## src/rtl/io_controller.sv

```systemverilog
// Memory-mapped IO block: UART RX FIFO, single-byte TX holding register,
// and free-running cycle / retired-instruction counters.
module io_controller #(
    parameter int unsigned RX_FIFO_DEPTH = 4
) (
    input  logic        clk,
    input  logic        rst,
    input  logic [31:0] mem_addr,
    input  logic        rd_en,
    input  logic        wr_en,
    input  logic [31:0] wr_data,
    input  logic        instr_retired,
    output logic [31:0] io_data_out,
    input  logic [7:0]  uart_rx_data_out,
    input  logic        uart_rx_data_out_valid,
    output logic        uart_rx_data_out_ready,
    output logic [7:0]  uart_tx_data_in,
    output logic        uart_tx_data_in_valid,
    input  logic        uart_tx_data_in_ready
);

    localparam int unsigned PtrW = $clog2(RX_FIFO_DEPTH);
    localparam int unsigned CntW = PtrW + 1;

    localparam logic [7:0] OffStatus = 8'h00;
    localparam logic [7:0] OffRxData = 8'h04;
    localparam logic [7:0] OffTxData = 8'h08;
    localparam logic [7:0] OffCycle  = 8'h10;
    localparam logic [7:0] OffInstr  = 8'h14;
    localparam logic [7:0] OffClear  = 8'h18;

    logic [7:0]      fifo_mem_q [RX_FIFO_DEPTH];
    logic [PtrW-1:0] wr_ptr_q, wr_ptr_d;
    logic [PtrW-1:0] rd_ptr_q, rd_ptr_d;
    logic [CntW-1:0] cnt_q, cnt_d;
    logic            tx_pending_q, tx_pending_d;
    logic [7:0]      tx_hold_q, tx_hold_d;
    logic [31:0]     cyc_q, cyc_d;
    logic [31:0]     ins_q, ins_d;
    logic [31:0]     io_q, io_d;

    logic        sel, rd_sel, wr_sel;
    logic [7:0]  off;
    logic        fifo_full, fifo_empty, push, pop;
    logic        tx_wr, clr;
    logic [31:0] rd_data;
    logic        unused_bits;

    assign unused_bits = ^{mem_addr[27:8], wr_data[31:8]};

    assign sel    = (mem_addr[31:28] == 4'b1000);
    assign off    = mem_addr[7:0];
    assign rd_sel = rd_en & sel;
    assign wr_sel = wr_en & sel;

    assign fifo_full  = (cnt_q == CntW'(RX_FIFO_DEPTH));
    assign fifo_empty = (cnt_q == '0);
    assign push       = uart_rx_data_out_valid & ~fifo_full;
    assign pop        = rd_sel & (off == OffRxData) & ~fifo_empty;
    assign tx_wr      = wr_sel & (off == OffTxData);
    assign clr        = wr_sel & (off == OffClear);

    assign uart_rx_data_out_ready = ~fifo_full;
    assign uart_tx_data_in_valid  = tx_pending_q;
    assign uart_tx_data_in        = tx_hold_q;
    assign io_data_out            = io_q;

    // Read mux sees pre-update state, so reads return this cycle's values.
    always_comb begin
        rd_data = '0;
        case (off)
            OffStatus: rd_data = {30'b0, ~fifo_empty, ~tx_pending_q};
            OffRxData: rd_data = fifo_empty ? 32'h0 : {24'b0, fifo_mem_q[rd_ptr_q]};
            OffCycle:  rd_data = cyc_q;
            OffInstr:  rd_data = ins_q;
            default:   rd_data = '0;
        endcase
    end

    always_comb begin
        wr_ptr_d     = wr_ptr_q;
        rd_ptr_d     = rd_ptr_q;
        cnt_d        = cnt_q;
        tx_pending_d = tx_pending_q;
        tx_hold_d    = tx_hold_q;
        io_d         = io_q;

        if (push) wr_ptr_d = wr_ptr_q + PtrW'(1);
        if (pop)  rd_ptr_d = rd_ptr_q + PtrW'(1);
        case ({push, pop})
            2'b10:   cnt_d = cnt_q + CntW'(1);
            2'b01:   cnt_d = cnt_q - CntW'(1);
            default: cnt_d = cnt_q;
        endcase

        // A write landing while a byte is pending is dropped, even on the handshake edge.
        if (tx_pending_q) begin
            if (uart_tx_data_in_ready) tx_pending_d = 1'b0;
        end else if (tx_wr) begin
            tx_hold_d    = wr_data[7:0];
            tx_pending_d = 1'b1;
        end

        cyc_d = clr ? 32'h0 : cyc_q + 32'd1;
        ins_d = clr ? 32'h0 : ins_q + {31'b0, instr_retired};

        if (rd_sel) io_d = rd_data;
    end

    always_ff @(posedge clk) begin
        if (rst) begin
            wr_ptr_q     <= '0;
            rd_ptr_q     <= '0;
            cnt_q        <= '0;
            tx_pending_q <= 1'b0;
            tx_hold_q    <= '0;
            cyc_q        <= '0;
            ins_q        <= '0;
            io_q         <= '0;
        end else begin
            wr_ptr_q     <= wr_ptr_d;
            rd_ptr_q     <= rd_ptr_d;
            cnt_q        <= cnt_d;
            tx_pending_q <= tx_pending_d;
            tx_hold_q    <= tx_hold_d;
            cyc_q        <= cyc_d;
            ins_q        <= ins_d;
            io_q         <= io_d;
        end
    end

    // Storage needs no reset; the cleared count makes stale entries unreachable.
    always_ff @(posedge clk) begin
        if (push && !rst) fifo_mem_q[wr_ptr_q] <= uart_rx_data_out;
    end

endmodule

```

## config.mk

```make
export PLATFORM = asap7
export DESIGN_NAME = io_controller
export DESIGN_NICKNAME = d
export VERILOG_FILES = /design/src/rtl/io_controller.sv
export SDC_FILE = /design/constraint.sdc
export NUM_CORES = 1
export LEC_CHECK = 0
export BUFFER_PORTS_ARGS = -buffer_cell BUFx3_ASAP7_75t_R
export CELL_PAD_IN_SITES_DETAIL_PLACEMENT = 1
export CELL_PAD_IN_SITES_GLOBAL_PLACEMENT = 2
export CORE_MARGIN = 1.5
export CORE_UTILIZATION = 38
export CORNER = BC
export CTS_CLUSTER_DIAMETER = 50
export DETAILED_ROUTE_END_ITERATION = 8
export PLACE_DENSITY = 0.9
export SLEW_MARGIN = 25
export SYNTH_ARGS = -nofsm -noshare
export SYNTH_HDL_FRONTEND = slang
export SYNTH_SLANG_ARGS = --single-unit
```

## constraint.sdc

```tcl
# times in ps, capacitances in fF
create_clock -name clk -period 297 [get_ports clk]
set_input_delay 44.55 -clock clk [delete_from_list [all_inputs] [get_ports clk]]
set_output_delay 44.55 -clock clk [all_outputs]
set_load 1 [all_outputs]
```

# Yosys cells after proc, flatten, opt, wreduce, memory -nomap -nowiden
# Memory sizes are Yosys's and may differ from the RTL's. A register that Yosys moved wholly into a read port is not among the register bits.
# Cells that the tools add are included.
# totals
reg_bits	112
ram_bits	32
inputBits	79
output_inout_bits	42
wordCells	51
memories	1
# mem_list
memory	words	width	read_ports	rd_ports_with_merged_regs	write_ports	line	rtl
fifo_mem_q	4	8	1	1	1	32	logic [7:0] fifo_mem_q [RX_FIFO_DEPTH];
# classes
add_sub_neg	6
eq_ne	9
muxes	10
n_bitwise	10
reduce_logical	7
# op_table
cell	count
one-hot mux 32 bit (4 select lines)	1
adder 32 x 1 -> 32 bit	1
adder 32 x 1 -> 32 bit, second input constant	1
== test 8 x 5 -> 1 bit, second input constant	3
== test 8 x 3 -> 1 bit, second input constant	1
== test 8 x 4 -> 1 bit, second input constant	1
logical NOT 8 bit	1
2-to-1 mux 8 bit	1
AND 1 bit	7
one-hot mux 3 bit (2 select lines)	1
2-to-1 mux 1 bit	5
adder 2 x 1 -> 2 bit, second input constant	2
== test 4 bit, second input constant	1
2-to-1 mux 2 bit	2
adder 3 x 1 -> 3 bit, second input constant	1
== test 3 bit, second input constant	1
logical NOT 3 bit	1
NOT 1 bit	3
subtractor 3 x 1 -> 3 bit, second input constant	1
== test 2 x 1 -> 1 bit, second input constant	1
== test 2 bit, second input constant	1
AND reduction 2 bit	1
nonzero test 2 bit	1
OR reduction 2 bit	1
2 further kinds	2

# Logic depth before layout (Yosys ltp)
# Gate-level depths: netlist (run 1).
# logic_depth
ltp_word	6
ltp_mapped	8
ltp_nobuf	5

# Worst setup path before layout (run 1)
# Ideal clock, no wire load.
# synth_path
path_type	register -> register
startpoint	register ins_q[3]
endpoint	register ins_q[9]
setup_time_ps	15.0
arrival_time_ps	211.9
required_ps	282.0
slack_ps	70.1
path_stages_with_launch	7
n_path_buf	1
synth_period_minus_slack_ps	226.9
cell_sequence	DFFHQNx1 > OR2x2 > OR5x1 > BUFx2 > OR4x1 > XOR2x2 > AND2x2
# synth_between
elab_chain_len	1
# synth_rtl
element	line	rtl
start, declared	39	logic [31:0] ins_q, ins_d;
start signal, assigned	127	ins_q <= ins_d;
adder 32 x 1 -> 32 bit	105	ins_d = clr ? 32'h0 : ins_q + {31'b0, instr_retired};
# No other way between the ends.
# A chain may end at the register's enable or synchronous reset.

# Worst setup path after layout (run 1)
# Same ends and word-level chain as after synthesis.

==> impl_results.md, run 1 <==
- Drt wl/cell: 2.109 um
- Initial Util: 38.59%
- Status: completed
- Die Ht: 19.41 um
- R2R Path Start: ins_q[3]
- Leakage: 73.50 nW
- Post-synthesis sequential area ratio: 41.63%
- H-tree Lvls: 4
- Worst min path class: input pin to register
- Row count: 60
- CTS tree: built
- WP data arrival: 301 ps
- R2R Path End: ins_q[9]
- 1st-pass router iterations: 4
- Setup Viol. Count Final: 0
- RSZ-0062 raised after global routing: no
- Worst hold start: rst
- Max Fclk: 4.061 GHz
- Setup_tns: 0 ps
- Synthesized area per cell: 0.1316 um2
- Unique masters post-synth: 33
- Skew-Pair Late Insertion Delay: 64 ps
- Fraction of layout cells with a size suffix above 1: 34.26%
- GP Congestion: 0.5440
- Synthesized flop and latch total: 146
- Starting DRT DRC Count: 179
- Die area: 376.6 um2
- Worst Hold End: cnt_q[2]
- Worst Hold Path Cells: 3
- Max_slew headroom: 61.70%
- Port Buffers: 76
- Setup CP Type: register to register
- Clock sinks: 146
- Final period util: 82.91%
- Crit start category: register
- Largest net degree at the start of global routing: 49
- Core Footprint: 265.1 um2
- Multi-input gate area: 52.07 um2
- Final core occ: 44.56%
- Post-Synthesis Cells: 777
- Vias in the first global route: 6613
- First-pass GRT wire length: 3365 um
- I/O Pins: 121
- Die width: 19.41 um
- Commonest non-fill, non-tap cell in the layout: DFFHQNx1
- CTS max path bufs: 2
- Register cell area after layout: 42.57 um2
- Minimum clock period: 246.3 ps
- Root Driver: BUFx4
- Maximum VDD drop: 5349 uV
- Via count: 7096
- FF-to-FF path depth: 6
- CP required: 352 ps
- Num CTS Buffers: 17
- DRT antenna net count: 0
- Pwr per Cell Area: 16060 nW/um2
- Most frequent cells in the layout: DFFHQNx1 (146), BUFx3 (89), NAND2x1 (82)
- Fin nets: 930
- DR vias/cell: 7.211
- Final Max Tran Viols: 0
- Overall Global Routing Usage: 6.664%
- Reg2reg setup slack: 51 ps
- Clock skew: 4.931 ps
- Area Overhead vs Synth: 15.48%
- Mapped cell area: 102.3 um2
- Final hold violation count: 0
- Inserted Diodes: 0
- Postcts setup bufs: 0
- Number of max-cap violations: 0
- HPWL Detailed: 1502 um
- Fill cells: 1637
- Crit end category: register
- Worst-Margin Slew: 122.6 ps
- CP Max Fanout: 14
- Net Count, Synth: 856
- Drt total wl: 2075 um
- Clock transition at path regs: 14 ps
- Synthesis warning total: 1
- DRC viols: 0
- GRT overflow: 0
-- cells in the mapped netlist --
library cell	n	area share [%]
DFFHQNx1	146	42
NAND2x1	82	7.0
INVx1	78	3.3
OA211x2	71	8.1
BUFx2	48	3.4
NOR2x1	46	3.9
OR3x1	35	3.0
AND3x1	33	2.8
AO21x1	32	2.7
OAI22x1	30	4.3
AND2x2	22	1.9
OAI21x1	22	2.5
OR4x1	21	2.1
OR5x1	18	2.1
OR2x2	15	1.3
XOR2x2	14	2.2
OA21x2	13	1.3
AND4x1	10	1.0
XNOR2x2	8	1.3
AND5x1	6	0.68
AOI21x1	5	0.57
BUFx3	5	0.43
AOI221x1	2	0.40
BUFx6f	2	0.29
NOR3x1	2	0.31
OR2x4	2	0.23
OR3x4	2	0.26
OR4x2	2	0.23
AND3x2	1	0.10
AO31x2	1	0.23
OA22x2	1	0.14
OA31x2	1	0.21
OR3x2	1	0.10
-- critical path, cell delays in order (launching register included) --
cell,delay (ps)
DFFHQNx1,51
OR2x2,25
OR5x1,62
BUFx3,28
OR4x1,30
XOR2x2,26
AND2x2,14
-- logic make-up after synthesis --
family	share of synthesized area (%)
and+or+nand+nor	26.99
AOI/OAI and AO/OA	20.47
xor gates and xnor gates	3.450
DFF	41.63
buffers and inverters	7.470
-- where the power goes --
part / leakage, nW / internal, mW / switching, mW
sequential: 23.5 / 0.841 / 0.0473
clock: 5.21 / 0.428 / 0.368
combinational: 44.8 / 0.127 / 0.0864
-- per-stage QoR --
step	setup WS, ps	total power [mW]	cell area [um2]	hold slack (ps)	cells
after floorplan	70.06	1.083	102.3	40.69	777
after global placement	49.36	1.118	109.8	44.99	934
after detailed placement	47.54	1.121	109.8	44.70	934
after CTS	53.34	1.907	118.0	0.4957	982
after global routing	44.47	1.942	118.1	3.572	984
final	50.74	1.897	118.1	5.122	984
-- layer usage --
metal	GRT usage (%)	wire (um)
M7	0	0
M6	0	0
M5	1.836	56
M4	1.653	110
M3	12.75	964
M2	16.25	943
-- repair_timing --
item / CTS / global route
hold endpoints to repair: 44 / 2
endpoints found under the setup margin: 0 / 0
hold buffers: 16 / 2
resized for setup: 0 / 0
-- area by class of cell --
cell class              instances  area share (%)
inverters                      78           2.889
multi-input cells             498           44.08
clock inverters                13           2.531
well taps                     120           2.963
repair buffers                110           8.073
clock buffers                  19           3.419
flip-flops and latches        146           36.04
-- worst max-delay path by stage --
stage,startpoint,end,cells after the start
2_1_floorplan,ins_q[3],ins_q[9],6
3_3_place_gp,ins_q[3],ins_q[9],6
3_5_place_dp,ins_q[3],ins_q[9],6
4_1_cts,ins_q[3],ins_q[9],6
5_1_grt,ins_q[3],ins_q[9],6
6_report,ins_q[3],ins_q[9],6
-- registers in the layout, indices dropped and copies added (netlist names), named ones only --
signal and cells:
uart_tx_data_in_valid 1, ins_q 32, rd_ptr_q 2, wr_ptr_q 2, fifo_mem_q 32, uart_tx_data_in 8
io_data_out 32, cyc_q 32, cnt_q 3
Note: power is estimated with default switching activity, not from simulation.
==> run 2, diff against run 1 <==
--- a/config.mk
+++ b/config.mk
@@ -5,6 +5,7 @@
 export SDC_FILE = /design/constraint.sdc
 export NUM_CORES = 1
 export LEC_CHECK = 0
+export ABC_AREA = 1
 export BUFFER_PORTS_ARGS = -buffer_cell BUFx3_ASAP7_75t_R
 export CELL_PAD_IN_SITES_DETAIL_PLACEMENT = 1
 export CELL_PAD_IN_SITES_GLOBAL_PLACEMENT = 2
@@ -13,7 +14,7 @@
 export CORNER = BC
 export CTS_CLUSTER_DIAMETER = 50
 export DETAILED_ROUTE_END_ITERATION = 8
-export PLACE_DENSITY = 0.9
+export PLACE_DENSITY = 0.91
 export SLEW_MARGIN = 25
 export SYNTH_ARGS = -nofsm -noshare
 export SYNTH_HDL_FRONTEND = slang
==> constraint.sdc (replaced) <==
# times in ps, capacitances in fF
create_clock -name clk -period 256 [get_ports clk]
set_input_delay 38.4 -clock clk [delete_from_list [all_inputs] [get_ports clk]]
set_output_delay 38.4 -clock clk [all_outputs]
set_load 1 [all_outputs]
==> impl_results.md, run 2 <==
- GRT overflow: 0
- Max Fclk: 4.531 GHz
- Hold_ws: 2.774 ps
- R2R Path End: cyc_q[26]
- Worst min path class: input pin to register
- Synthesized area per cell: 0.1252 um2
- Net Count, Synth: 962
- First-pass GRT wire length: 3680 um
- Overall Global Routing Usage: 6.970%
- Post-CTS Hold Buffers: 20
- Worst-Margin Slew: 112.4 ps
- Critical Path Most Common Cell: NOR2x2
- Maximum VDD drop: 4460 uV
- DRC viols: 0
- Inserted Diodes: 0
- Crit-path cells: NOR2x2 > NAND2x2 > NOR2x2 > NAND3x2 > NOR2x2 > NAND2x2 > OA21x2 > NOR2x1
- Setup CP Type: register to register
- Port Buffers: 76
- Crit-path max cell delay: 52 ps
- Post-route setup slack: 35.31 ps
- Crit end category: register
- Post-synthesis sequential area ratio: 38.50%
- CTS tree: built
- Core Footprint: 284.7 um2
- Final period util: 86.21%
- DRT antenna net count: 0
- CP required: 315 ps
- Skew-Pair Late Insertion Delay: 64 ps
- HPWL Detailed: 1664 um
- Fill cells: 1856
- Largest net degree at the start of global routing: 40
- Final Max Tran Viols: 0
- H-tree Lvls: 4
- Fin nets: 1070
- Mapped cell area: 110.6 um2
- Synthesis warning total: 1
- Cell Count, Final, Fillers Out: 1128
- FF-to-FF path depth: 8
- Pwr per Cell Area: 16830 nW/um2
- CP top delay family: simple AND/OR/NAND/NOR gates
- Cell taking the most area after synthesis: DFFHQNx1
- Commonest non-fill, non-tap cell in the layout: DFFHQNx1
- Cts repair resizes: 0
- Row count: 62
- 1st-pass router iterations: 3
- RSZ-0062 raised after global routing: no
- Synth Flop Type: DFFHQNx1
- Post-synth top area share: 38.50%
- Most frequent cells after synthesis: DFFHQNx1 (146), INVx1 (134), NOR2x1 (102), AO21x1 (100)
- CP bufs+invs: 0
- Clock sinks: 146
- Setup Viol. Count Final: 0
- Drt wl/cell: 2.056 um
- Initial Util: 38.83%
- I/O Pins: 121
- Starting DRT DRC Count: 108
- Postcts setup bufs: 0
- Setup_tns: 0 ps
- Die area: 402.3 um2
- Via count: 7549
- Leakage: 77.82 nW
- Worst hold start: wr_data[1]
- CP Max Fanout: 10
- Top-count cell post-synth: DFFHQNx1
- R2R Path Start: cyc_q[0]
- Num CTS Buffers: 17
- Clock skew: 4.424 ps
- Minimum clock period: 220.7 ps
- CTS max path bufs: 2
- Post-synthesis async set-or-reset flop share: 0%
- Area Overhead vs Synth: 15.73%
- Die Ht: 20.06 um
- Root Driver: BUFx4
- Die width: 20.06 um
- Final instance area: 128.0 um2
- Status: completed
- Post-Synthesis Cells: 883
- Fraction of layout cells with a size suffix above 1: 26.29%
- Worst Hold End: uart_tx_data_in[1]
- Final core occ: 44.94%
- Synthesized flop and latch total: 146
- Placed Instances: 1063
- Vias in the first global route: 7289
- Total power: 2.153 mW
- Synth top area cells: DFFHQNx1 (39%), NOR2x1 (8.1%), AO21x1 (7.9%)
- DR vias/cell: 6.692
- Drt total wl: 2319 um
- Max stage delay cell, worst path: DFFHQNx1
- Pre-CTS setup slack: 32.68 ps
- Worst Hold Path Cells: 3
- Final hold violation count: 0
- Clock transition at path regs: 13 ps
- Reg2reg setup slack: 35 ps
- Crit start category: register
- Unique masters post-synth: 35
- Cell Area, Placed: 118.7 um2
- Most frequent cells in the layout: DFFHQNx1 (146), INVx1 (134), NOR2x1 (102)
- WP data arrival: 280 ps
- GP Congestion: 0.5335
- Number of max-cap violations: 0
- Max_slew headroom: 64.89%
## run 2: changes by cell type after synthesis, sizes merged, moves of 30 or more
cell and change:
AO21 +76, OA211 -71, NOR2 +64, INV +59, AOI21 +58, OR3 -33
OAI22 -30
## run 2: power breakdown
group          total (mW)  switching (mW)  internal, mW
logic               0.238           0.102         0.136
clock network       0.894           0.425         0.469
registers            1.02          0.0494         0.972
## run 2: cell type report
cell class,instances,area (um2),area share (%)
well taps,124,3.616,2.826
inverters,137,6.153,4.808
repair buffers,128,10.89,8.511
clock inverters,14,3.018,2.358
flip-flops and latches,146,42.57,33.27
multi-input cells,561,57.91,45.25
clock buffers,18,3.805,2.974
## run 2: cell families (layout without fill, tap and decap cells)
| group | count (synthesis) | in the layout | share of synthesized area (%) |
|---|---|---|---|
| compound gates | 250 | 250 | 24.58 |
| simple gates | 295 | 295 | 25.47 |
| xor+xnor | 16 | 16 | 2.321 |
| buf+inv | 176 | 297 | 9.124 |
| flops | 146 | 146 | 38.50 |
## run 2: worst register-to-register path, stage delays in order (launching register included)
cell,delay (ps)
DFFHQNx1,52
NOR2x2,18
NAND2x2,17
NOR2x2,15
NAND3x2,22
NOR2x2,25
NAND2x2,28
OA21x2,36
NOR2x1,7
## run 2: how the worst max path moves through the flow
stage	start	end	cells after the start
after global placement	cyc_q[0]	cyc_q[28]	9
final	cyc_q[0]	cyc_q[26]	8
after floorplan	cyc_q[0]	cyc_q[29]	9
after global routing	cyc_q[0]	cyc_q[25]	8
after CTS	cyc_q[0]	cyc_q[27]	9
after detailed placement	cyc_q[0]	cyc_q[27]	9
## run 2: routing by layer
metal / vias to the layer above / global-route usage [%] / wire length (um)
M6: 0 / 0 / 0
M5: 0 / 1.918 / 58
M4: 55 / 1.415 / 141
M2: 4132 / 16.86 / 1034
M3: 269 / 13.66 / 1085
M7: - / 0 / 0
M1: 3093 / - / -
==> run 3, diff against run 2 <==
--- a/config.mk
+++ b/config.mk
@@ -9,12 +9,12 @@
 export BUFFER_PORTS_ARGS = -buffer_cell BUFx3_ASAP7_75t_R
 export CELL_PAD_IN_SITES_DETAIL_PLACEMENT = 1
 export CELL_PAD_IN_SITES_GLOBAL_PLACEMENT = 2
-export CORE_MARGIN = 1.5
-export CORE_UTILIZATION = 38
+export CORE_MARGIN = 1.2
+export CORE_UTILIZATION = 34
 export CORNER = BC
 export CTS_CLUSTER_DIAMETER = 50
 export DETAILED_ROUTE_END_ITERATION = 8
-export PLACE_DENSITY = 0.91
+export PLACE_DENSITY = 0.86
 export SLEW_MARGIN = 25
 export SYNTH_ARGS = -nofsm -noshare
 export SYNTH_HDL_FRONTEND = slang
==> constraint.sdc (replaced) <==
# times in ps, capacitances in fF
create_clock -name clk -period 201 [get_ports clk]
set_input_delay 30.15 -clock clk [delete_from_list [all_inputs] [get_ports clk]]
set_output_delay 30.15 -clock clk [all_outputs]
set_load 1 [all_outputs]
==> impl_results.md, run 3 (same netlist as run 2, synthesis figures left out) <==
- Status: completed
- Drt total wl: 2336 um
- WP data arrival: 246 ps
- Vias in the first global route: 7658
- Area Overhead vs Synth: 18.16%
- Crit-path max cell delay: 42 ps
- Crit end category: register
- Leakage: 83.25 nW
- Clock skew: 6.900 ps
- Final period util: 96.94%
- Skew-Pair Late Insertion Delay: 65 ps
- Highest metal used: M5
- Fin nets: 1113
- Inserted Diodes: 0
- M2 WL: 1053 um
- CTS tree: built
- Crit-path cells: NOR2x1 > INVx1 > NOR2x2 > NAND3x2 > NOR2x2 > NAND2x1 > NAND2x1 > AOI21x1
- Die area: 417.5 um2
- DRT antenna net count: 0
- Maximum VDD drop: 6989 uV
- Postcts setup bufs: 0
- Multi-input gate area: 58.00 um2
- Setup_tns: 0 ps
- FF-to-FF path depth: 8
- Final Max Tran Viols: 0
- Commonest non-fill, non-tap cell in the layout: DFFHQNx1
- Fraction of layout cells with a size suffix above 1: 29.23%
- DR WL M3: 1093 um
- Reg2reg setup slack: 6 ps
- Die Ht: 20.43 um
- Row count: 66
- Worst-Margin Slew: 92.86 ps
- Placed Instances: 1110
- DR vias/cell: 6.556
- Clock transition at path regs: 15 ps
- Max Fclk: 5.132 GHz
- CP top delay family: simple AND/OR/NAND/NOR gates
- Final instance area: 130.7 um2
- RSZ-0062 raised after global routing: yes
- Via count: 7730
- Root Driver: BUFx4
- 1st-pass router iterations: 4
- Most frequent cells in the layout: DFFHQNx1 (146), INVx1 (134), BUFx3 (124)
- Cell Area, Placed: 122.8 um2
- CTS max path bufs: 2
- Max_slew headroom: 70.98%
- GRT overflow: 0
- M4 wire length: 137 um
- HPWL Detailed: 1729 um
- Fill cells: 2029
- R2R Path End: cyc_q[24]
- Largest net degree at the start of global routing: 40
- Crit start category: register
- I/O Pins: 121
- Register cell area after layout: 42.57 um2
- Drt wl/cell: 1.981 um
- Num CTS Buffers: 17
- Final hold violation count: 0
- Number of max-cap violations: 0
- Port Buffers: 76
- Overall Global Routing Usage: 6.973%
- H-tree Lvls: 4
- Initial Util: 34.51%
- Worst Hold End: uart_tx_data_in[2]
- CP bufs+invs: 1
- Core Footprint: 320.4 um2
- Worst Hold Path Cells: 4
- Starting DRT DRC Count: 123
- Worst hold start: wr_data[2]
- Worst min path class: input pin to register
- Cell Count, Final, Fillers Out: 1179
- CP Max Fanout: 5
- Setup CP Type: register to register
- Pwr per Cell Area: 20750 nW/um2
- R2R Path Start: cyc_q[3]
- GP Congestion: 0.5355
- CP required: 252 ps
- Max stage delay cell, worst path: DFFHQNx1
- First-pass GRT wire length: 3748 um
- Clock sinks: 146
- Setup Viol. Count Final: 0
- Minimum clock period: 194.8 ps
- Die width: 20.43 um
- DRC viols: 0
[run 3: cell count changes in the layout (fill, tap and decap cells not counted), moves of 2 or more]
cell / previous run / this run
INVx5: 2 / 4
CKINVDCx6p67: 2 / 0
INVx8: 3 / 1
BUFx2: 33 / 39
BUFx6f: 3 / 10
BUFx3: 92 / 124
INVx3: 3 / 5
CKINVDCx5p33: 4 / 0
[run 3: worst max path at each step]
stage | slack (ps) | depth (start not counted) | to | from
finish | 6 | 8 | cyc_q[24] | cyc_q[3]
global route | -2 | 8 | cyc_q[24] | cyc_q[3]
CTS | 5 | 4 | uart_rx_data_out_ready | cnt_q[1]
detailed placement | 5 | 9 | cyc_q[29] | cyc_q[0]
global placement | 7 | 9 | cyc_q[28] | cyc_q[0]
floorplan | -1 | 9 | cyc_q[29] | cyc_q[0]
[run 3: stage by stage]
stage	power [mW]	hold WS, ps	utilization, %	setup WS, ps
2_1_floorplan	1.577	33.73	-	-1.135
3_3_place_gp	1.632	36.09	38.32	6.695
3_5_place_dp	1.635	36.56	38.32	5.064
4_1_cts	2.726	2.588	40.75	5.267
5_1_grt	2.783	1.095	40.77	-2.310
6_report	2.710	2.601	40.77	6.159
[run 3: repair_timing]
action                                  in CTS  in global routing
endpoints found under the hold margin       52                  0
hold buffers                                36                  0
gates resized for setup                      0                  0
endpoints found under the setup margin       0                  5
[run 3: cell type report]
cell class,instances,area share [%]
Inverter,137,4.709
Sequential cell,146,32.59
Clock buffer,22,3.259
Multi-Input combinational cell,562,44.39
Timing Repair Buffer,170,11.43
Tap cell,132,2.946
Clock inverter,10,0.6807
[run 3: worst register-to-register path, stage delays in order, from the launching register on]
cell,delay (ps)
DFFHQNx1,42
NOR2x1,14
INVx1,14
NOR2x2,14
NAND3x2,20
NOR2x2,23
NAND2x1,31
NAND2x1,12
AOI21x1,12
[run 3: power by group]
part | switching, mW | total [mW] | internal, mW
Clock | 0.475 | 1.09 | 0.620
Combinational | 0.133 | 0.316 | 0.182
Sequential | 0.0609 | 1.30 | 1.24
Total | 0.669 | 2.71 | 2.04
[run 3: layer usage]
metal  global-route usage [%]  vias to the layer above
M7                          0                        -
M5                      1.856                        0
M1                          -                     3180
M3                      13.61                      248
M6                          0                        0
M4                      1.670                       55
M2                      16.80                     4247
